The PDK used here is IHP SG13G2 with a modified .lib file: the timing, capacitance and power values were changed, while the .lef, .gds and wire RC files are unchanged. All results below are for the modified .lib, and differ from what the original PDK gives.

===== src/rtl/clint_read_arbiter.sv =====
// clint_read_arbiter
//   Round-robin arbiter sharing one AXI-lite-style read port (CLINT / timer
//   slave) between two masters: m0 (IFU) and m1 (LSU). One transaction is
//   outstanding at a time; the grant is held from address acceptance until
//   the data handshake completes. A slave that never accepts the address is
//   caught by a timeout and the requester receives an error response.
//
// Ports
//   clk, rst_n                 clock, asynchronous active-low reset
//   m{0,1}_raddr/_rsize        master read address / access size
//   m{0,1}_raddr_valid/_ready  master address handshake (ready is a 1-cycle pulse)
//   m{0,1}_rdata/_rdata_valid  master read data / data valid
//   m{0,1}_rdata_ready         master data ready
//   m{0,1}_rerr                error flag, qualified by rdata_valid
//   s_raddr/_rsize             slave address / size (from latched registers)
//   s_raddr_valid/_ready       slave address handshake
//   s_rdata/_rdata_valid       slave read data / data valid
//   s_rdata_ready              slave data ready
//   busy                       high in any state other than IDLE
//   grant_id                   current/last granted master (0 = m0, 1 = m1)
module clint_read_arbiter #(
  parameter int unsigned ADDR_W  = 64,
  parameter int unsigned DATA_W  = 64,
  parameter int unsigned TIMEOUT = 255
) (
  input  logic              clk,
  input  logic              rst_n,

  input  logic [ADDR_W-1:0] m0_raddr,
  input  logic [2:0]        m0_rsize,
  input  logic              m0_raddr_valid,
  output logic              m0_raddr_ready,
  output logic [DATA_W-1:0] m0_rdata,
  output logic              m0_rdata_valid,
  input  logic              m0_rdata_ready,
  output logic              m0_rerr,

  input  logic [ADDR_W-1:0] m1_raddr,
  input  logic [2:0]        m1_rsize,
  input  logic              m1_raddr_valid,
  output logic              m1_raddr_ready,
  output logic [DATA_W-1:0] m1_rdata,
  output logic              m1_rdata_valid,
  input  logic              m1_rdata_ready,
  output logic              m1_rerr,

  output logic [ADDR_W-1:0] s_raddr,
  output logic [2:0]        s_rsize,
  output logic              s_raddr_valid,
  input  logic              s_raddr_ready,
  input  logic [DATA_W-1:0] s_rdata,
  input  logic              s_rdata_valid,
  output logic              s_rdata_ready,

  output logic              busy,
  output logic              grant_id
);

  // Counter is at least one bit wide so TIMEOUT = 0 (disabled) still elaborates.
  localparam int unsigned      CNT_W   = (TIMEOUT > 0) ? $clog2(TIMEOUT + 1) : 1;
  localparam logic [CNT_W-1:0] CNT_MAX = CNT_W'(TIMEOUT);

  typedef enum logic [1:0] {IDLE, ADDR, DATA, ERR} state_t;

  state_t            state_q, state_d;
  logic              grant_q, grant_d;
  logic              rr_last_q, rr_last_d;
  logic [ADDR_W-1:0] addr_q, addr_d;
  logic [2:0]        size_q, size_d;
  logic [CNT_W-1:0]  cnt_q, cnt_d;

  logic arb_any;
  logic arb_sel;
  logic gnt_rdata_ready;
  logic timeout_hit;

  // On a tie the master that was not served last wins.
  assign arb_any         = m0_raddr_valid | m1_raddr_valid;
  assign arb_sel         = (m0_raddr_valid & m1_raddr_valid) ? ~rr_last_q : m1_raddr_valid;
  assign gnt_rdata_ready = grant_q ? m1_rdata_ready : m0_rdata_ready;
  assign timeout_hit     = (TIMEOUT != 0) && (cnt_q == CNT_MAX);

  always_ff @(posedge clk or negedge rst_n) begin
    if (!rst_n) begin
      state_q   <= IDLE;
      grant_q   <= 1'b0;
      rr_last_q <= 1'b1;
      addr_q    <= '0;
      size_q    <= '0;
      cnt_q     <= '0;
    end else begin
      state_q   <= state_d;
      grant_q   <= grant_d;
      rr_last_q <= rr_last_d;
      addr_q    <= addr_d;
      size_q    <= size_d;
      cnt_q     <= cnt_d;
    end
  end

  always_comb begin
    state_d   = state_q;
    grant_d   = grant_q;
    rr_last_d = rr_last_q;
    addr_d    = addr_q;
    size_d    = size_q;
    cnt_d     = cnt_q;
    unique case (state_q)
      IDLE: begin
        if (arb_any) begin
          grant_d = arb_sel;
          addr_d  = arb_sel ? m1_raddr : m0_raddr;
          size_d  = arb_sel ? m1_rsize : m0_rsize;
          cnt_d   = '0;
          state_d = ADDR;
        end
      end
      ADDR: begin
        // In the timeout cycle s_raddr_valid is already low, so a late
        // s_raddr_ready must not count as an address handshake.
        if (timeout_hit) begin
          state_d = ERR;
        end else if (s_raddr_ready) begin
          cnt_d   = '0;
          state_d = DATA;
        end else if (TIMEOUT != 0) begin
          cnt_d = cnt_q + CNT_W'(1);
        end
      end
      DATA: begin
        if (s_rdata_valid && gnt_rdata_ready) begin
          rr_last_d = grant_q;
          state_d   = IDLE;
        end
      end
      ERR: begin
        if (gnt_rdata_ready) begin
          rr_last_d = grant_q;
          state_d   = IDLE;
        end
      end
      default: state_d = IDLE;
    endcase
  end

  always_comb begin
    m0_raddr_ready = 1'b0;
    m0_rdata       = '0;
    m0_rdata_valid = 1'b0;
    m0_rerr        = 1'b0;
    m1_raddr_ready = 1'b0;
    m1_rdata       = '0;
    m1_rdata_valid = 1'b0;
    m1_rerr        = 1'b0;
    s_raddr        = addr_q;
    s_rsize        = size_q;
    s_raddr_valid  = 1'b0;
    s_rdata_ready  = 1'b0;
    busy           = (state_q != IDLE);
    grant_id       = grant_q;
    unique case (state_q)
      IDLE: begin
        // Gated by rst_n so the combinational ready stays low while in reset.
        if (rst_n && arb_any) begin
          if (arb_sel) m1_raddr_ready = 1'b1;
          else         m0_raddr_ready = 1'b1;
        end
      end
      ADDR: begin
        s_raddr_valid = ~timeout_hit;
      end
      DATA: begin
        s_rdata_ready = gnt_rdata_ready;
        if (grant_q) begin
          m1_rdata_valid = s_rdata_valid;
          m1_rdata       = s_rdata;
        end else begin
          m0_rdata_valid = s_rdata_valid;
          m0_rdata       = s_rdata;
        end
      end
      ERR: begin
        if (grant_q) begin
          m1_rdata_valid = 1'b1;
          m1_rerr        = 1'b1;
        end else begin
          m0_rdata_valid = 1'b1;
          m0_rerr        = 1'b1;
        end
      end
      default: ;
    endcase
  end

endmodule


===== config.mk =====
export PLATFORM = ihp-sg13g2
export DESIGN_NAME = clint_read_arbiter
export DESIGN_NICKNAME = d
export VERILOG_FILES = /design/src/rtl/clint_read_arbiter.sv
export SDC_FILE = /design/constraint.sdc
export NUM_CORES = 1
export LEC_CHECK = 0
export BUFFER_PORTS_ARGS = -buffer_cell sg13g2_buf_2
export CORE_ASPECT_RATIO = 1.1
export CORE_MARGIN = 30
export CORE_UTILIZATION = 47
export CTS_CLUSTER_DIAMETER = 120
export DETAILED_ROUTE_END_ITERATION = 10
export LIB_FILES = /design/modified/sg13g2_stdcell_typ_1p20V_25C.lib
export PLACE_DENSITY = 0.95
export SETUP_SLACK_MARGIN = 0.3
export SLEW_MARGIN = 20
export SYNTH_ARGS = -nofsm -noshare
export SYNTH_HDL_FRONTEND = slang
export SYNTH_SLANG_ARGS = --single-unit

===== constraint.sdc =====
create_clock -name clk -period 2.69 [get_ports clk]
set_input_delay 0.807 -clock clk [delete_from_list [all_inputs] [get_ports clk]]
set_output_delay 0.807 -clock clk [all_outputs]
set_load 0.02 [all_outputs]

===== ihp-sg13g2_excerpts/config.mk =====
# Excerpt of ihp-sg13g2/config.mk
# The design's config.mk overrides what is set with ?=.
export DONT_USE_CELLS += \
sg13g2_lgcp_1 \
sg13g2_sighold \
sg13g2_slgcp_1 \
sg13g2_dfrbp_2
export IO_PLACER_V ?= Metal2
export IO_PLACER_H ?= Metal3
export CORE_MARGIN ?= 17.5
export PLACE_DENSITY ?= 0.65
export MIN_ROUTING_LAYER    ?= Metal2
export MAX_ROUTING_LAYER    ?= Metal5

===== ihp-sg13g2_excerpts/tech.lef =====
# Excerpt of ihp-sg13g2/lef/sg13g2_tech.lef
LAYER Metal2
  TYPE ROUTING ;
  DIRECTION VERTICAL ;
  PITCH 0.48 ;
  WIDTH 0.20 ;
END Metal2
LAYER Metal3
  TYPE ROUTING ;
  DIRECTION HORIZONTAL ;
  PITCH 0.42 ;
  WIDTH 0.20 ;
END Metal3
LAYER Metal4
  TYPE ROUTING ;
  DIRECTION VERTICAL ;
  PITCH 0.48 ;
  WIDTH 0.20 ;
END Metal4
LAYER Metal5
  TYPE ROUTING ;
  DIRECTION HORIZONTAL ;
  PITCH 0.42 ;
  WIDTH 0.20 ;
END Metal5
# Excerpt of ihp-sg13g2/lef/sg13g2_stdcell.lef
SITE CoreSite
  CLASS CORE ;
  SIZE 0.48 BY 3.78 ;
END CoreSite

===== ihp-sg13g2_excerpts/setRC.tcl =====
# Excerpt of ihp-sg13g2/setRC.tcl
# kohm/um and pF/um, for estimates until the routed wires are extracted.
set_layer_rc -layer Metal2 -resistance 2.53519E-03 -capacitance 1.69121E-04
set_layer_rc -layer Metal3 -resistance 1.54329E-03 -capacitance 1.82832E-04
set_layer_rc -layer Metal4 -resistance 6.31424E-04 -capacitance 1.66454E-04
set_layer_rc -layer Metal5 -resistance 6.84051E-04 -capacitance 8.57431E-05
set_wire_rc -signal -resistance 2.07259E-03 -capacitance 1.73072E-04
set_wire_rc -clock -resistance 2.48603E-03 -capacitance 1.44812E-04

===== ihp-sg13g2_excerpts/modified/cells.lib =====
/* modified .lib (not the original values) */
/* An excerpt, not the whole library; the values are the modified ones that the flow read. Cells:
   for some kinds of gate, the type with the most total area after synthesis of run 1. Some cells of
   the worst setup path after synthesis of run 1 are included. Some of that path's arcs have their
   delay table, with only the index points near the path's slews and loads. Further tables are
   examples, with their first few index points only. Other cells, attributes and tables are omitted.
   */
/* /design/modified/sg13g2_stdcell_typ_1p20V_25C.lib (modified) */
library (sg13g2_stdcell_typ_1p20V_25C) {
  delay_model : table_lookup;
  capacitive_load_unit (1,pf);
  leakage_power_unit : "1pW";
  time_unit : "1ns";
  voltage_unit : "1V";
  input_threshold_pct_fall : 50;
  input_threshold_pct_rise : 50;
  nom_voltage : 1.2;
  output_threshold_pct_fall : 50;
  output_threshold_pct_rise : 50;
  slew_lower_threshold_pct_fall : 20;
  slew_lower_threshold_pct_rise : 20;
  slew_upper_threshold_pct_fall : 80;
  slew_upper_threshold_pct_rise : 80;
  power_lut_template (POWER_7x7ds1) {
    variable_1 : input_transition_time;
    variable_2 : total_output_net_capacitance;
  }
  lu_table_template (TIMING_DELAY_7x7ds1) {
    variable_1 : input_net_transition;
    variable_2 : total_output_net_capacitance;
  }
  power_lut_template (passive_POWER_7x1ds1) {
    variable_1 : input_transition_time;
  }
  cell (sg13g2_a21oi_1) {
    area : 9.072;
    cell_leakage_power : 103.029;
    pin (Y) {
      direction : "output";
      function : "!((A1*A2)+B1)";
      timing () {
        related_pin : "A1";
        timing_sense : negative_unate;
        timing_type : combinational;
        cell_rise (TIMING_DELAY_7x7ds1) {
          index_1 ("0.0186, 0.0966");
          index_2 ("0.001, 0.0234");
          values ( \
            "0.0530085, 0.201934", \
            "0.082092, 0.238613" \
          );
        }
      }
    }
    pin (A1) {
      direction : "input";
      capacitance : 0.00364684;
    }
    pin (A2) {
      direction : "input";
      capacitance : 0.00368988;
    }
    pin (B1) {
      direction : "input";
      capacitance : 0.00348273;
    }
  }
  cell (sg13g2_and2_1) {
    area : 9.072;
    cell_leakage_power : 180.269;
    pin (X) {
      direction : "output";
      function : "(A*B)";
    }
    pin (A) {
      direction : "input";
      capacitance : 0.00249171;
    }
    pin (B) {
      direction : "input";
      capacitance : 0.0024854;
    }
  }
  cell (sg13g2_and3_1) {
    area : 12.7008;
    pin (X) {
      direction : "output";
      function : "(A*B*C)";
      timing () {
        related_pin : "C";
        timing_sense : positive_unate;
        timing_type : combinational;
        cell_rise (TIMING_DELAY_7x7ds1) {
          index_1 ("0.0186, 0.0966, 0.174");
          index_2 ("0.001, 0.0234");
          values ( \
            "0.0926694, 0.160492", \
            "0.1188, 0.18721", \
            "0.137501, 0.207223" \
          );
        }
      }
    }
    pin (A) {
      direction : "input";
      capacitance : 0.00248501;
    }
    pin (B) {
      direction : "input";
      capacitance : 0.00246412;
    }
    pin (C) {
      direction : "input";
      capacitance : 0.00247203;
    }
  }
  cell (sg13g2_buf_2) {
    area : 9.072;
    cell_leakage_power : 159.76;
    pin (X) {
      direction : "output";
      function : "A";
    }
    pin (A) {
      direction : "input";
      capacitance : 0.00269784;
    }
  }
  cell (sg13g2_buf_4) {
    area : 14.5152;
    pin (X) {
      direction : "output";
      function : "A";
      timing () {
        related_pin : "A";
        timing_sense : positive_unate;
        timing_type : combinational;
        cell_rise (TIMING_DELAY_7x7ds1) {
          index_1 ("0.0186, 0.0966, 0.174");
          index_2 ("0.001, 0.0936");
          values ( \
            "0.104168, 0.215314", \
            "0.165466, 0.27835", \
            "0.208841, 0.325361" \
          );
        }
      }
    }
    pin (A) {
      direction : "input";
      capacitance : 0.00381321;
    }
  }
  cell (sg13g2_buf_8) {
    area : 23.5872;
    pin (X) {
      direction : "output";
      function : "A";
      timing () {
        related_pin : "A";
        timing_sense : positive_unate;
        timing_type : combinational;
        cell_rise (TIMING_DELAY_7x7ds1) {
          index_1 ("0.0186, 0.0966");
          index_2 ("0.001, 0.1872");
          values ( \
            "0.0821295, 0.189205", \
            "0.137707, 0.246512" \
          );
        }
      }
    }
    pin (A) {
      direction : "input";
      capacitance : 0.00882275;
    }
  }
  cell (sg13g2_dfrbpq_1) {
    area : 48.9888;
    cell_leakage_power : 827.036;
    pin (Q) {
      direction : "output";
      function : "IQ";
      timing () {
        related_pin : "CLK";
        timing_sense : non_unate;
        timing_type : rising_edge;
        cell_rise (TIMING_DELAY_7x7ds1) {
          index_1 ("0.0186, 0.0966");
          index_2 ("0.001, 0.0234");
          values ( \
            "0.148496, 0.210478", \
            "0.184189, 0.246717" \
          );
        }
      }
    }
    pin (CLK) {
      direction : "input";
      capacitance : 0.00299125;
      internal_power () {
        rise_power (passive_POWER_7x1ds1) {
          index_1 ("0.0186, 0.0966");
          values ( \
            "0.0162388, 0.0156709" \
          );
        }
      }
    }
    pin (D) {
      direction : "input";
      capacitance : 0.00153319;
    }
    pin (RESET_B) {
      direction : "input";
      capacitance : 0.00549359;
    }
    ff (IQ,IQN) {
      clear : "RESET_B'";
      clocked_on : "CLK";
      next_state : "D";
    }
  }
  cell (sg13g2_inv_1) {
    area : 5.4432;
    cell_leakage_power : 76.2339;
    pin (Y) {
      direction : "output";
      function : "!(A)";
      timing () {
        related_pin : "A";
        timing_sense : negative_unate;
        timing_type : combinational;
        cell_rise (TIMING_DELAY_7x7ds1) {
          index_1 ("0.0186, 0.0966");
          index_2 ("0.001, 0.0234, 0.039");
          values ( \
            "0.0304358, 0.125647, 0.189643", \
            "0.0589534, 0.188521, 0.255066" \
          );
        }
      }
    }
    pin (A) {
      direction : "input";
      capacitance : 0.00301082;
    }
  }
  cell (sg13g2_mux2_1) {
    area : 18.144;
    cell_leakage_power : 226.632;
    pin (X) {
      direction : "output";
      function : "(!S*A0)+(S*A1)";
      timing () {
        related_pin : "A0";
        timing_sense : positive_unate;
        timing_type : combinational;
        cell_rise (TIMING_DELAY_7x7ds1) {
          index_1 ("0.0186, 0.0966, 0.174");
          index_2 ("0.001, 0.0234");
          values ( \
            "0.0707639, 0.134018", \
            "0.102573, 0.166126", \
            "0.12422, 0.188572" \
          );
        }
      }
      internal_power () {
        related_pin : "S";
        rise_power (POWER_7x7ds1) {
          index_1 ("0.0186, 0.0966, 0.174");
          index_2 ("0.001, 0.0234, 0.039");
          values ( \
            "0.0147951, 0.0154155, 0.0154603", \
            "0.0146463, 0.0152352, 0.0153304", \
            "0.0145954, 0.0150689, 0.0151693" \
          );
        }
      }
    }
    pin (A0) {
      direction : "input";
      capacitance : 0.00344788;
    }
    pin (A1) {
      direction : "input";
      capacitance : 0.00357692;
    }
    pin (S) {
      direction : "input";
      capacitance : 0.00626238;
    }
  }
  cell (sg13g2_nand2_1) {
    area : 7.2576;
    cell_leakage_power : 112.119;
    pin (Y) {
      direction : "output";
      function : "!(A*B)";
      timing () {
        related_pin : "A";
        timing_sense : negative_unate;
        timing_type : combinational;
        cell_rise (TIMING_DELAY_7x7ds1) {
          index_1 ("0.0186, 0.0966, 0.174");
          index_2 ("0.001, 0.0234");
          values ( \
            "0.0356673, 0.136371", \
            "0.0686178, 0.203335", \
            "0.0850615, 0.256394" \
          );
        }
      }
    }
    pin (A) {
      direction : "input";
      capacitance : 0.0034054;
    }
    pin (B) {
      direction : "input";
      capacitance : 0.00351418;
    }
  }
  cell (sg13g2_nor2_1) {
    area : 7.2576;
    cell_leakage_power : 101.996;
    pin (Y) {
      direction : "output";
      function : "!(A+B)";
      timing () {
        related_pin : "A";
        timing_sense : negative_unate;
        timing_type : combinational;
        cell_fall (TIMING_DELAY_7x7ds1) {
          index_1 ("0.0186, 0.0966, 0.174");
          index_2 ("0.001, 0.0234");
          values ( \
            "0.0264044, 0.0804925", \
            "0.0540085, 0.129409", \
            "0.0698385, 0.166577" \
          );
        }
      }
      timing () {
        related_pin : "B";
        timing_sense : negative_unate;
        timing_type : combinational;
        cell_rise (TIMING_DELAY_7x7ds1) {
          index_1 ("0.0186, 0.0966");
          index_2 ("0.001, 0.0234, 0.039");
          values ( \
            "0.0372159, 0.176278, 0.270876", \
            "0.0612342, 0.213347, 0.30805" \
          );
        }
      }
      internal_power () {
        related_pin : "B";
        rise_power (POWER_7x7ds1) {
          index_1 ("0.0186, 0.0966, 0.174");
          index_2 ("0.001, 0.0234");
          values ( \
            "0.0027482, 0.00326222", \
            "0.00264557, 0.00295059", \
            "0.00283515, 0.00292338" \
          );
        }
      }
    }
    pin (A) {
      direction : "input";
      capacitance : 0.00428736;
    }
    pin (B) {
      direction : "input";
      capacitance : 0.00411587;
    }
  }
  cell (sg13g2_o21ai_1) {
    area : 9.072;
    cell_leakage_power : 178.562;
    pin (Y) {
      direction : "output";
      function : "!((A1+A2)*B1)";
      timing () {
        related_pin : "A1";
        timing_sense : negative_unate;
        timing_type : combinational;
        cell_rise (TIMING_DELAY_7x7ds1) {
          index_1 ("0.0186, 0.0966, 0.174");
          index_2 ("0.001, 0.0234");
          values ( \
            "0.0721888, 0.241517", \
            "0.102976, 0.276515", \
            "0.122995, 0.306466" \
          );
        }
      }
    }
    pin (A1) {
      direction : "input";
      capacitance : 0.00380985;
    }
    pin (A2) {
      direction : "input";
      capacitance : 0.00377488;
    }
    pin (B1) {
      direction : "input";
      capacitance : 0.00362688;
    }
  }
  cell (sg13g2_or3_1) {
    area : 12.7008;
    cell_leakage_power : 165.815;
    pin (X) {
      direction : "output";
      function : "(A+B+C)";
      timing () {
        related_pin : "A";
        timing_sense : positive_unate;
        timing_type : combinational;
        cell_rise (TIMING_DELAY_7x7ds1) {
          index_1 ("0.0186, 0.0966");
          index_2 ("0.001, 0.0234");
          values ( \
            "0.0581008, 0.118977", \
            "0.0948978, 0.156129" \
          );
        }
      }
    }
    pin (A) {
      direction : "input";
      capacitance : 0.00368381;
    }
    pin (B) {
      direction : "input";
      capacitance : 0.00358923;
    }
    pin (C) {
      direction : "input";
      capacitance : 0.00341237;
    }
  }
  cell (sg13g2_xor2_1) {
    area : 14.5152;
    cell_leakage_power : 177.424;
    pin (X) {
      direction : "output";
      function : "(A^B)";
      timing () {
        related_pin : "A";
        timing_sense : non_unate;
        timing_type : combinational;
        cell_rise (TIMING_DELAY_7x7ds1) {
          index_1 ("0.0186, 0.0966, 0.174");
          index_2 ("0.001, 0.0234");
          values ( \
            "0.0728205, 0.236427", \
            "0.108301, 0.277471", \
            "0.130014, 0.312021" \
          );
        }
      }
    }
    pin (A) {
      direction : "input";
      capacitance : 0.00568782;
    }
    pin (B) {
      direction : "input";
      capacitance : 0.00508425;
    }
  }
}

The following results are with the modified .lib, not the original.
Word-level counts from Yosys, hierarchy flattened
Cells that the tools add are included.

operators by class
  add/sub/neg operators = 1
  eq/ne operators = 9
  muxes and demuxes = 37
  bitwise logic cells = 4
  reduce and logical (&&, ||, !) cells = 10

operators with widths
  kind                                                                    number
  64-bit 2-to-1 mux                                                       5
  8-bit 2-to-1 mux                                                        3
  1-bit 2-to-1 mux                                                        18
  8-bit case mux with 2 select lines                                      1
  2-bit 2-to-1 mux                                                        5
  8-bit by 1-bit adder with 8-bit output (second input constant)          1
  8-bit equality test (second input constant)                             1
  2-bit inequality test (second input constant)                           4
  2-bit case mux with 4 select lines                                      1
  1-bit case mux with 2 select lines                                      3
  3-bit AND reduction                                                     2
  2-bit nonzero test                                                      3
  2-bit equality test (second input constant)                             2
  4-bit AND reduction                                                     1
  3-bit 2-to-1 mux                                                        1
  3-bit inequality test (second input constant)                           1
  2-bit by 1-bit equality test with 1-bit output (second input constant)  1
  1-bit logical AND                                                       2
  2-bit zero test                                                         1
  1-bit NOT                                                               2
  2-bit AND reduction                                                     1
  1-bit bitwise AND                                                       1
  1-bit OR                                                                1

storage, ports and cells
  flip-flop bits (word level) = 79
  bits of input ports = 206
  output and inout bits = 205
  logic and storage cells = 67

Depth between registers and ports, before layout
Gate-level depths: netlist of run 1.

  depth in word-level cells = 5
  gate-level depth with buffers = 8
  mapped depth without buffers = 4

Least setup slack after synthesis of run 1
No wires, ideal clock.

  path type = input to output
  from = in m0_raddr_valid
  to = out m0_raddr_ready
  arrival = 1571 ps
  required time = 1883 ps
  slack = 312 ps
  stages = 6
  path buffers = 3
  cell sequence = nor2_1 nor2_1 buf_4 buf_8 buf_8 and3_1

on the way
  word-level cells in the longest chain between the ends = 5
  elaborated cells between the ends (all ways) = 7
  classes of those cells = mux: 4; bitwise: 2; reduce/logical: 1

RTL lines
  item                  line  text
  start, declared       31    input logic m0_raddr_valid,
  1-bit bitwise AND     79    assign arb_sel = (m0_raddr_valid & m1_raddr_valid) ? ~rr_last_q : m1_raddr_valid;
  1-bit 2-to-1 mux      79
  1-bit 2-to-1 mux      165   if (arb_sel) m1_raddr_ready = 1'b1;
  1-bit 2-to-1 mux (*)  164   if (rst_n && arb_any) begin
  1-bit 2-to-1 mux (*)  161   unique case (state_q)
  end, declared         32    output logic m0_raddr_ready,

Every way passes the cells marked *; elsewhere a longest branch is shown, timed or not.

Worst setup path after layout of run 1
  from = reg state_q[0]
  to = out m1_rdata[13]

on the way
  word-level cells in the longest chain between the ends = 2

RTL lines
  item                    line  text
  start, declared         65    state_t state_q, state_d;
  start signal, assigned  92    state_q <= state_d;
  2-bit equality test     161
  64-bit 2-to-1 mux       161
  end, declared           42    output logic [DATA_W-1:0] m1_rdata,

No other way between the ends.

Use of the excerpt's cells after synthesis of run 1
cells by type
  cell              number  area (sq um)
  dfrbpq_1          79      3870.1
  mux2_1            136     2467.6
  nor2_1            142     1030.6
  nand2_1           71      515.3
  buf_2             16      145.2
  buf_8             5       117.9
  o21ai_1           13      117.9
  buf_4             6       87.1
  a21oi_1           5       45.4
  inv_1             7       38.1
  xor2_1            2       29.0
  and2_1            2       18.1
  and3_1            1       12.7
  or3_1             1       12.7
  other types (16)  37      451.7
  total             523     8959.4

Worst setup path after synthesis of run 1, arc by arc
No wires, ideal clock.

launch
  path type = input to output
  arrival at the input port = 0.8070 ns

arc by arc
  cell    arc     transitions   slew at the input (ns)  load (pF)  cell delay (ns)  arrival at the output (ns)
  nor2_1  A -> Y  rise -> fall  0.0000                  0.0143     0.0489           0.8559
  nor2_1  B -> Y  fall -> rise  0.0527                  0.0040     0.0669           0.9228
  buf_4   A -> X  rise -> rise  0.0715                  0.0249     0.1747           1.0976
  buf_8   A -> X  rise -> rise  0.0642                  0.0685     0.1538           1.2513
  buf_8   A -> X  rise -> rise  0.0714                  0.0594     0.1537           1.4051
  and3_1  C -> X  rise -> rise  0.0655                  0.0200     0.1662           1.5713

at the end point
  arrival = 1.5713 ns
  required time = 1.8830 ns
  slack = 0.3117 ns

The following results are with the modified .lib, not the original.
==> flow_summary_export.csv, run 1 <==
group,metric,value,unit
floorplanning,io_pins,411,
clocking,clk_latency,0.46,ns
placement,place_area,12800,µm²
cells_and_area,drive_gt1_share,54.2,%
synthesis,avgSynthCellArea,17.1,µm²
worst_setup_path,crit_type,"reg2out",
worst_setup_path,reg2reg_depth,8,
cells_and_area,nFillCells,680,
floorplanning,rows,38,
floorplanning,die_area,39200,µm²
floorplanning,die_h,205,µm
hold_path,min_delay_path_depth,1,
flow_run,cap_violations,0,
placement,place.gp.congestion,0.727,
synthesis,synthTopCellsByCount,"142 x nor2_1, 136 x mux2_1, 79 x dfrbpq_1",
floorplanning,core,18800,µm²
clocking,cts_root_buf,"buf_8",
placement,numPortBuffers,410,
global_routing,grt_pass1_wl,53000,µm
clocking,clock_sinks,79,
timing,maxSlewHeadroom,83.0,%
timing,drv_fanout,1,
power_and_ir_drop,ir_drop,0.00540,V
worst_setup_path,crit_fanout,8,
synthesis,mappedNetlistArea,8960,µm²
timing,fin_tns_setup,0,ns
synthesis,ys_seq_area_share,43.2,%
routing,ant_nets,0,
synthesis,syn_inst,523,
worst_setup_path,r2r_slack,0.57,ns
floorplanning,dieWidth,192,µm
timing,worstMarginPinSlew,0.428,ns
timing,clock_skew,0.00736,ns
timing,rsz0062_at_grt,"yes",
timing,fin_crit_sh,89.8,%
timing,slew_viol_final,0,
clocking,path_clk_slew,0.05,ns
timing,max_freq,414,MHz
routing,drc,0,
timing,min_period,2.41,ns
routing,wl,42600,µm
synthesis,synth_fp_nets,729,
timing,setup_violations,0,
placement,hpwl,34400,µm
routing,avgViaCountPerCell,5.96,
cells_and_area,diodes,0,
floorplanning,taps,0,
clocking,cts.path.max_buffers,2,
global_routing,overflow,0,
clocking,cts_made_buffers,17,
synthesis,ys_warn_count,1,
worst_setup_path,startpoint_type,"flop",
cells_and_area,design_area,14600,µm²
synthesis,ys_ff_latch,79,
synthesis,ys_types,30,
synthesis,synth_area_leaders,"dfrbpq_1 43%, mux2_1 28%, nor2_1 12%",
hold_path,min_path_type,"reg2reg",
global_routing,grt_pass1_vias,5588,
synthesis,yosysTopAreaCell,"dfrbpq_1",
power_and_ir_drop,powerDensity,776,nW/µm²
routing,drtPass1Iterations,5,
global_routing,gr-usage-all-layers,13.1,%
cells_and_area,area_growth,62.5,%
routing,vias,6010,
synthesis,post-synth-top-count-cell,"nor2_1",
global_routing,grt_start_max_net_pins,17,
outcome,outcome,"finished with violations",
worst_setup_path,worstPathArrival,1.61,ns
worst_setup_path,end_kind,"output port",
synthesis,yosys_most_used_dff,"dfrbpq_1",
floorplanning,start_util,47.6,%
outcome,violations,"fanout limit",
routing,drtIter0Drc,471,
power_and_ir_drop,power.total,11.3,mW
global_routing,antenna_found_initial,0,
power_and_ir_drop,power_leakage,579,nW
cells_and_area,final_nets,1215,
worst_setup_path,critPathRequiredTime,1.88,ns
clocking,htree_levels,4,
clocking,cts_tree,"done",
synthesis,yosysTopAreaCellShare,43.2,%
timing,final-hold-violation-count,0,
routing,wl_per_cell,42.2,µm
[layer usage]
| layer | part of all wire (%) | routed length [µm] | up-vias | GRT usage (%) |
|---|---|---|---|---|
| Metal1 | - | - | 2767 | - |
| Metal2 | 46 | 19600 | 2912 | 29.9 |
| Metal3 | 48 | 20600 | 315 | 22.6 |
| Metal4 | 5.1 | 2170 | 16 | 0.326 |
| Metal5 | 0.40 | 170 | - | 0.180 |
[flip-flops by register name (all words and copies together) (netlist names)]
register and count:
s_rsize 3, cnt_q 8, grant_id 1, rr_last_q 1, s_raddr 64, state_q 2
[cell families (layout without fill, tap and decap cells)]
logic type / Yosys count / count (layout) / share of synthesized area [%]
xor gates and xnor gates: 2 / 2 / 0.324
DFF: 79 / 79 / 43.2
and+or+nand+nor: 234 / 234 / 19.7
AOI/OAI and AO/OA: 22 / 22 / 2.37
muxes: 136 / 136 / 27.5
buffers and inverters: 50 / 535 / 6.82
[critical path: stages (launching register included)]
cell and delay (ns):
dfrbpq_2 0.23, inv_16 0.06, buf_2 0.22, nand2_1 0.29, nor2_1 0.12, buf_2 0.21
[per-stage QoR]
step / hold WS (ns) / setup WS [ns] / utilization [%] / std cells
finish: 0.303 / 0.275 / 77.3 / 1008
global route: 0.313 / 0.177 / 77.3 / 1008
CTS: 0.305 / 0.297 / 73.5 / 995
detailed placement: 0.291 / 0.125 / 67.9 / 969
global placement: 0.290 / 0.218 / 67.9 / 969
floorplan: 0.284 / 0.312 / - / 523
[power breakdown]
group          internal, mW  switching (mW)  total [mW]
clock                  1.74           0.396        2.14
combinational          3.26            2.18        5.44
sequential             3.46           0.260        3.72
[final cells by class]
type | count | area [µm²] | share of cell area [%]
clock inverters | 1 | 5.44 | 0.0374
inverters | 9 | 88.9 | 0.611
multi-input cells | 394 | 4720 | 32.4
flip-flops and latches | 79 | 3880 | 26.6
repair buffers | 508 | 5120 | 35.2
clock buffers | 17 | 749 | 5.15
[placed cells by master (no fill, tap or decap), types with 7 or more instances in the layout]
master and instances:
buf_2 412, nand2_2 47, nor2_2 20, buf_4 12
buf_16 21, buf_1 54, o21ai_1 13, nand2_1 26
inv_1 7, nor2_1 123, mux2_1 136, buf_8 26
dfrbpq_1 76
[final timing paths]
path | start | endpoint
worst max-delay path | state_q[0] | m1_rdata[13]
worst min-delay path | s_raddr[51] | s_raddr[51]
worst max register to register | state_q[0] | s_raddr[46]
worst min register to register | s_raddr[51] | s_raddr[51]
max in group asynchronous | rst_n | s_raddr[28]
min in group asynchronous | rst_n | cnt_q[5]
[timing repair]
item / CTS / global route
setup endpoints to repair: 134 / 120
hold buffers: 0 / 0
setup buffers: 8 / 13
pin swaps: 4 / 7
gates resized for setup: 55 / 96
No activity file was read; power rests on OpenSTA's default activity.
==> run 2: changes to the inputs <==
- RECOVER_POWER: default -> 25
The following results are with the modified .lib, not the original.
==> flow_summary_export.csv, run 2 (synthesized netlist as in run 1, its figures left out) <==
group,metric,value,unit
outcome,outcome,"finished with violations",
outcome,violations,"fanout limit",
worst_setup_path,crit_type,"reg2out",
clocking,path_clk_slew,0.05,ns
placement,hpwl,34400,µm
hold_path,worstHoldStart,"s_raddr[27]",
cells_and_area,largest_reg_flops,64,
cells_and_area,design_area,14500,µm²
routing,drtIter0Drc,487,
floorplanning,rows,38,
flow_run,cap_violations,0,
clocking,cts_made_buffers,17,
worst_setup_path,r2r_slack,0.54,ns
floorplanning,taps,0,
cells_and_area,diodes,0,
timing,worstMarginPinSlew,0.425,ns
worst_setup_path,critPathRequiredTime,1.88,ns
power_and_ir_drop,pwr-share-seq,33.0,%
clocking,clk_latency,0.46,ns
floorplanning,die_area,39200,µm²
routing,metal3_length,20600,µm
placement,place.gp.congestion,0.727,
cells_and_area,final_common_cell,"buf_2",
worst_setup_path,regToRegEndpoint,"s_raddr[46]",
power_and_ir_drop,switching_share,25.1,%
timing,fin_tns_setup,0,ns
worst_setup_path,reg2reg_depth,8,
worst_setup_path,crit_fanout,8,
worst_setup_path,end_kind,"output port",
placement,numPortBuffers,410,
clocking,htree_levels,4,
power_and_ir_drop,p_int,8.43,mW
timing,fin_crit_sh,92.0,%
floorplanning,core,18800,µm²
power_and_ir_drop,powerDensity,775,nW/µm²
hold_path,min_path_type,"reg2reg",
timing,slew_viol_final,0,
worst_setup_path,rr_startpoint,"state_q[0]",
floorplanning,io_pins,411,
global_routing,overflow,0,
timing,hold-worst-slack,0.302,ns
timing,setup_violations,0,
timing,rsz0062_at_grt,"yes",
floorplanning,start_util,47.6,%
global_routing,grt_start_max_net_pins,17,
routing,wl_per_cell,42.2,µm
placement,place_area,12800,µm²
power_and_ir_drop,p_sw,2.83,mW
routing,avgViaCountPerCell,5.97,
floorplanning,dieWidth,192,µm
timing,min_period,2.48,ns
global_routing,grt_pass1_wl,53000,µm
global_routing,gr-usage-all-layers,13.1,%
routing,vias,6014,
routing,wl_metal4,2270,µm
clocking,cts_tree,"done",
routing,wl_metal2,19500,µm
worst_setup_path,worstPathArrival,1.67,ns
timing,final-hold-violation-count,0,
routing,ant_nets,0,
cells_and_area,layout_common_cells,"399 x buf_2, 136 x mux2_1, 125 x nor2_1, 77 x dfrbpq_1, 67 x buf_1",
power_and_ir_drop,clkPwrFrac,19.0,%
clocking,cts_root_buf,"buf_8",
global_routing,antenna_found_initial,0,
power_and_ir_drop,ir_drop,0.00540,V
cells_and_area,area_growth,62.0,%
hold_path,min_delay_path_depth,1,
cells_and_area,final_nets,1215,
clocking,clock_sinks,79,
routing,wl,42600,µm
timing,maxSlewHeadroom,83.0,%
routing,drtPass1Iterations,5,
timing,drv_fanout,1,
timing,clock_skew,0.00716,ns
routing,drc,0,
worst_setup_path,startpoint_type,"flop",
floorplanning,die_h,205,µm
hold_path,holdPathEnd,"s_raddr[27]",
global_routing,grt_pass1_vias,5588,
power_and_ir_drop,pwr-share-comb,48.0,%
clocking,cts.path.max_buffers,2,
timing,max_freq,404,MHz
power_and_ir_drop,power_leakage,581,nW
cells_and_area,drive_gt1_share,52.5,%
-- run 2: cell count changes in the layout (fill, tap and decap cells not counted) --
cell | before | now
buf_1 | 54 | 67
buf_2 | 412 | 399
nor2_1 | 123 | 125
nor2_2 | 20 | 18
dfrbpq_1 | 76 | 77
dfrbpq_2 | 3 | 2
nor3_1 | 1 | 2
nor3_2 | 1 | 0
-- run 2: through the flow --
step / instances / setup WS, ns / utilization (%) / total power, mW
6_report: 1008 / 0.215 / 77.1 / 11.3
4_1_cts: 995 / 0.297 / 73.5 / 10.5
3_5_place_dp: 969 / 0.125 / 67.9 / 8.03
2_1_floorplan: 523 / 0.312 / - / 6.26
5_1_grt: 1008 / 0.111 / 77.1 / 11.5
3_3_place_gp: 969 / 0.218 / 67.9 / 7.92
-- run 2: worst max-delay path, cell delays in order, from the launching register on --
cell and delay (ns):
dfrbpq_1 0.27, inv_16 0.08, buf_2 0.23, nand2_1 0.29, nor2_1 0.12, buf_2 0.21
-- run 2: cell type report --
type	count	area [µm²]
timing repair buffer	508	5100
inverter	9	88.9
clock buffer	17	749
multi-input combinational	394	4700
sequential	79	3870
fill	687	4310
clock inverter	1	5.44
-- run 2: what timing repair did --
item	4_1_cts	5_1_grt
gates resized for setup	55	96
setup buffers	8	13
hold buffers	0	0
hold endpoints to repair	0	0
pin swaps	4	7
setup endpoints to repair	134	120
-- run 2: power by group through the flow --
stage                     combinational, mW  sequential [mW]  clock, mW
after floorplan                        2.32             3.94          0
after global placement                 4.22             3.70          0
after detailed placement               4.30             3.73          0
after CTS                              4.65             3.72       2.15
after global routing                   5.59             3.75       2.20
final                                  5.40             3.71       2.14
-- run 2: routing by layer --
layer | share of wire [%] | vias to the layer above | GRT usage (%)
Metal5 | 0.38 | - | 0.180
Metal4 | 5.3 | 16 | 0.326
Metal3 | 48 | 339 | 22.6
Metal2 | 46 | 2889 | 29.9
Metal1 | - | 2770 | -
-- run 2: worst max path at each step --
stage                    from             end  slack, ns  cells past startpoint
4_1_cts              grant_id    m0_rdata[51]       0.30                      7
6_report           state_q[0]    m1_rdata[13]       0.21                      5
3_5_place_dp   m0_raddr_valid     s_raddr[50]       0.12                      7
3_3_place_gp   m0_raddr_valid     s_raddr[26]       0.22                      7
5_1_grt            state_q[0]    m0_rdata[13]       0.11                      5
2_1_floorplan  m0_raddr_valid  m0_raddr_ready       0.31                      6
==> run 3: changes to the inputs <==
- CORE_ASPECT_RATIO: 1.1 -> 0.5
The following results are with the modified .lib, not the original.
==> flow_summary_export.csv, run 3 (synthesized netlist as in run 1, its figures left out) <==
group,metric,value,unit
power_and_ir_drop,pwr-share-comb,49.0,%
power_and_ir_drop,p_int,8.59,mW
routing,wl_per_cell,46.7,µm
floorplanning,die_area,40200,µm²
clocking,clk_latency,0.46,ns
power_and_ir_drop,power.total,11.5,mW
power_and_ir_drop,ir_drop,0.0139,V
outcome,violations,"fanout limit",
worst_setup_path,crit_fanout,8,
placement,numPortBuffers,410,
global_routing,overflow,0,
cells_and_area,area_growth,66.3,%
worst_setup_path,critPathRequiredTime,1.88,ns
worst_setup_path,worstPathArrival,1.72,ns
power_and_ir_drop,powerDensity,775,nW/µm²
cells_and_area,layout_common_cells,"359 x buf_2, 136 x mux2_1, 104 x nor2_1, 85 x buf_1, 76 x dfrbpq_1",
power_and_ir_drop,p_sw,2.95,mW
floorplanning,taps,0,
cells_and_area,final_common_cell,"buf_2",
global_routing,grt_pass1_vias,5891,
timing,fin_tns_setup,0,ns
worst_setup_path,startpoint_type,"flop",
floorplanning,rows,25,
worst_setup_path,end_kind,"output port",
floorplanning,dieWidth,255,µm
power_and_ir_drop,clkPwrFrac,18.7,%
routing,ant_nets,0,
clocking,hold_buffers,0,
timing,worstMarginPinSlew,0.453,ns
clocking,cts_made_buffers,17,
clocking,cts.path.max_buffers,2,
floorplanning,die_h,158,µm
timing,rsz0062_at_grt,"yes",
global_routing,grt_start_max_net_pins,17,
cells_and_area,nFillCells,625,
routing,avgViaCountPerCell,6.70,
routing,wl_metal4,5500,µm
routing,wl,46900,µm
clocking,cts_root_buf,"buf_8",
cells_and_area,final_nets,1210,
routing,metal3_length,14900,µm
power_and_ir_drop,power_leakage,516,nW
power_and_ir_drop,switching_share,25.6,%
global_routing,gr-usage-all-layers,12.6,%
timing,drv_fanout,1,
timing,maxSlewHeadroom,81.9,%
floorplanning,core,18400,µm²
timing,slew_viol_final,0,
cells_and_area,multi_input_area,4730,µm²
power_and_ir_drop,pwr-share-seq,32.4,%
floorplanning,io_pins,411,
timing,clock_skew,0.00653,ns
timing,max_freq,396,MHz
timing,fin_crit_sh,93.9,%
routing,wl_metal2,26300,µm
routing,drtPass1Iterations,5,
clocking,path_clk_slew,0.05,ns
global_routing,antenna_found_initial,0,
placement,hpwl,34000,µm
timing,final-hold-violation-count,0,
outcome,outcome,"finished with violations",
worst_setup_path,crit_type,"reg2out",
flow_run,cap_violations,0,
routing,drc,0,
cells_and_area,drive_gt1_share,51.6,%
routing,highest_layer,"Metal5",
routing,vias,6725,
clocking,clock_sinks,79,
placement,place.gp.congestion,0.641,
cells_and_area,diodes,0,
hold_path,min_path_type,"reg2reg",
cells_and_area,largest_reg_flops,64,
timing,min_period,2.53,ns
timing,hold-worst-slack,0.302,ns
global_routing,grt_pass1_wl,53400,µm
routing,drtIter0Drc,750,
floorplanning,start_util,48.7,%
clocking,htree_levels,4,
cells_and_area,seqCellArea,3880,µm²
clocking,cts_tree,"done",
timing,setup_violations,0,
==> run 3: cell types whose count changed in the layout (fill, tap and decap cells not counted), moves of 5 or more <==
| cell | before | now |
|---|---|---|
| nand2_2 | 47 | 36 |
| buf_4 | 12 | 7 |
| buf_1 | 67 | 85 |
| nor2_1 | 125 | 104 |
| buf_2 | 399 | 359 |
| nor2_2 | 18 | 39 |
| buf_16 | 21 | 27 |
| buf_8 | 26 | 42 |
| nand2_1 | 26 | 37 |
==> run 3: power groups by stage <==
stage | Sequential (mW) | Clock, mW | Combinational (mW)
finish | 3.74 | 2.15 | 5.65
detailed placement | 3.74 | 0 | 4.22
global placement | 3.72 | 0 | 4.13
global route | 3.77 | 2.21 | 5.82
floorplan | 3.94 | 0 | 2.32
CTS | 3.72 | 2.14 | 4.57
==> run 3: worst max-delay path, stage by stage, from the launching register on <==
cell and delay [ns]:
dfrbpq_2 0.24, inv_16 0.07, buf_4 0.19, buf_8 0.17, nand2_1 0.20, nor2_1 0.16, buf_2 0.22
==> run 3: through the flow <==
stage	setup slack, ns	cell area [µm²]	utilization, %	instances
final	0.164	14900	80.9	1003
after global routing	0.124	14900	80.9	1003
after CTS	0.280	13800	74.9	990
after detailed placement	0.198	12700	69.1	967
after global placement	0.287	12700	69.1	967
after floorplan	0.312	8960	-	523
==> run 3: worst paths after layout <==
| check | startpoint | endpoint | slack [ns] | cells past startpoint |
|---|---|---|---|---|
| worst max register to register | state_q[0] | s_raddr[39] | 0.53 | 7 |
| max in group asynchronous | rst_n | s_raddr[26] | 0.67 | 4 |
| worst min-delay path | s_rsize[2] | s_rsize[2] | 0.30 | 1 |
| worst min register to register | s_rsize[2] | s_rsize[2] | 0.30 | 1 |
| worst max-delay path | state_q[0] | m1_rdata[15] | 0.16 | 6 |
| min in group asynchronous | rst_n | s_raddr[11] | 0.80 | 1 |
==> run 3: timing repair <==
action	4_1_cts	5_1_grt
setup buffers	5	12
endpoints found under the setup margin	129	124
gates resized for setup	56	141
cloned	0	0
pin swaps	3	8
==> run 3: cell type report <==
cell class / instances / share of cell area, %
clock buffers: 17 / 5.03
multi-input cells: 394 / 31.8
repair buffers: 503 / 36.5
flip-flops and latches: 79 / 26.0
clock inverters: 1 / 0.0365
inverters: 9 / 0.609
==> run 3: per-layer routing <==
| layer | vias up | track usage, % |
|---|---|---|
| Metal1 | 2757 | - |
| Metal2 | 3325 | 36.4 |
| Metal3 | 624 | 14.8 |
| Metal4 | 19 | 1.86 |
| Metal5 | - | 0.298 |
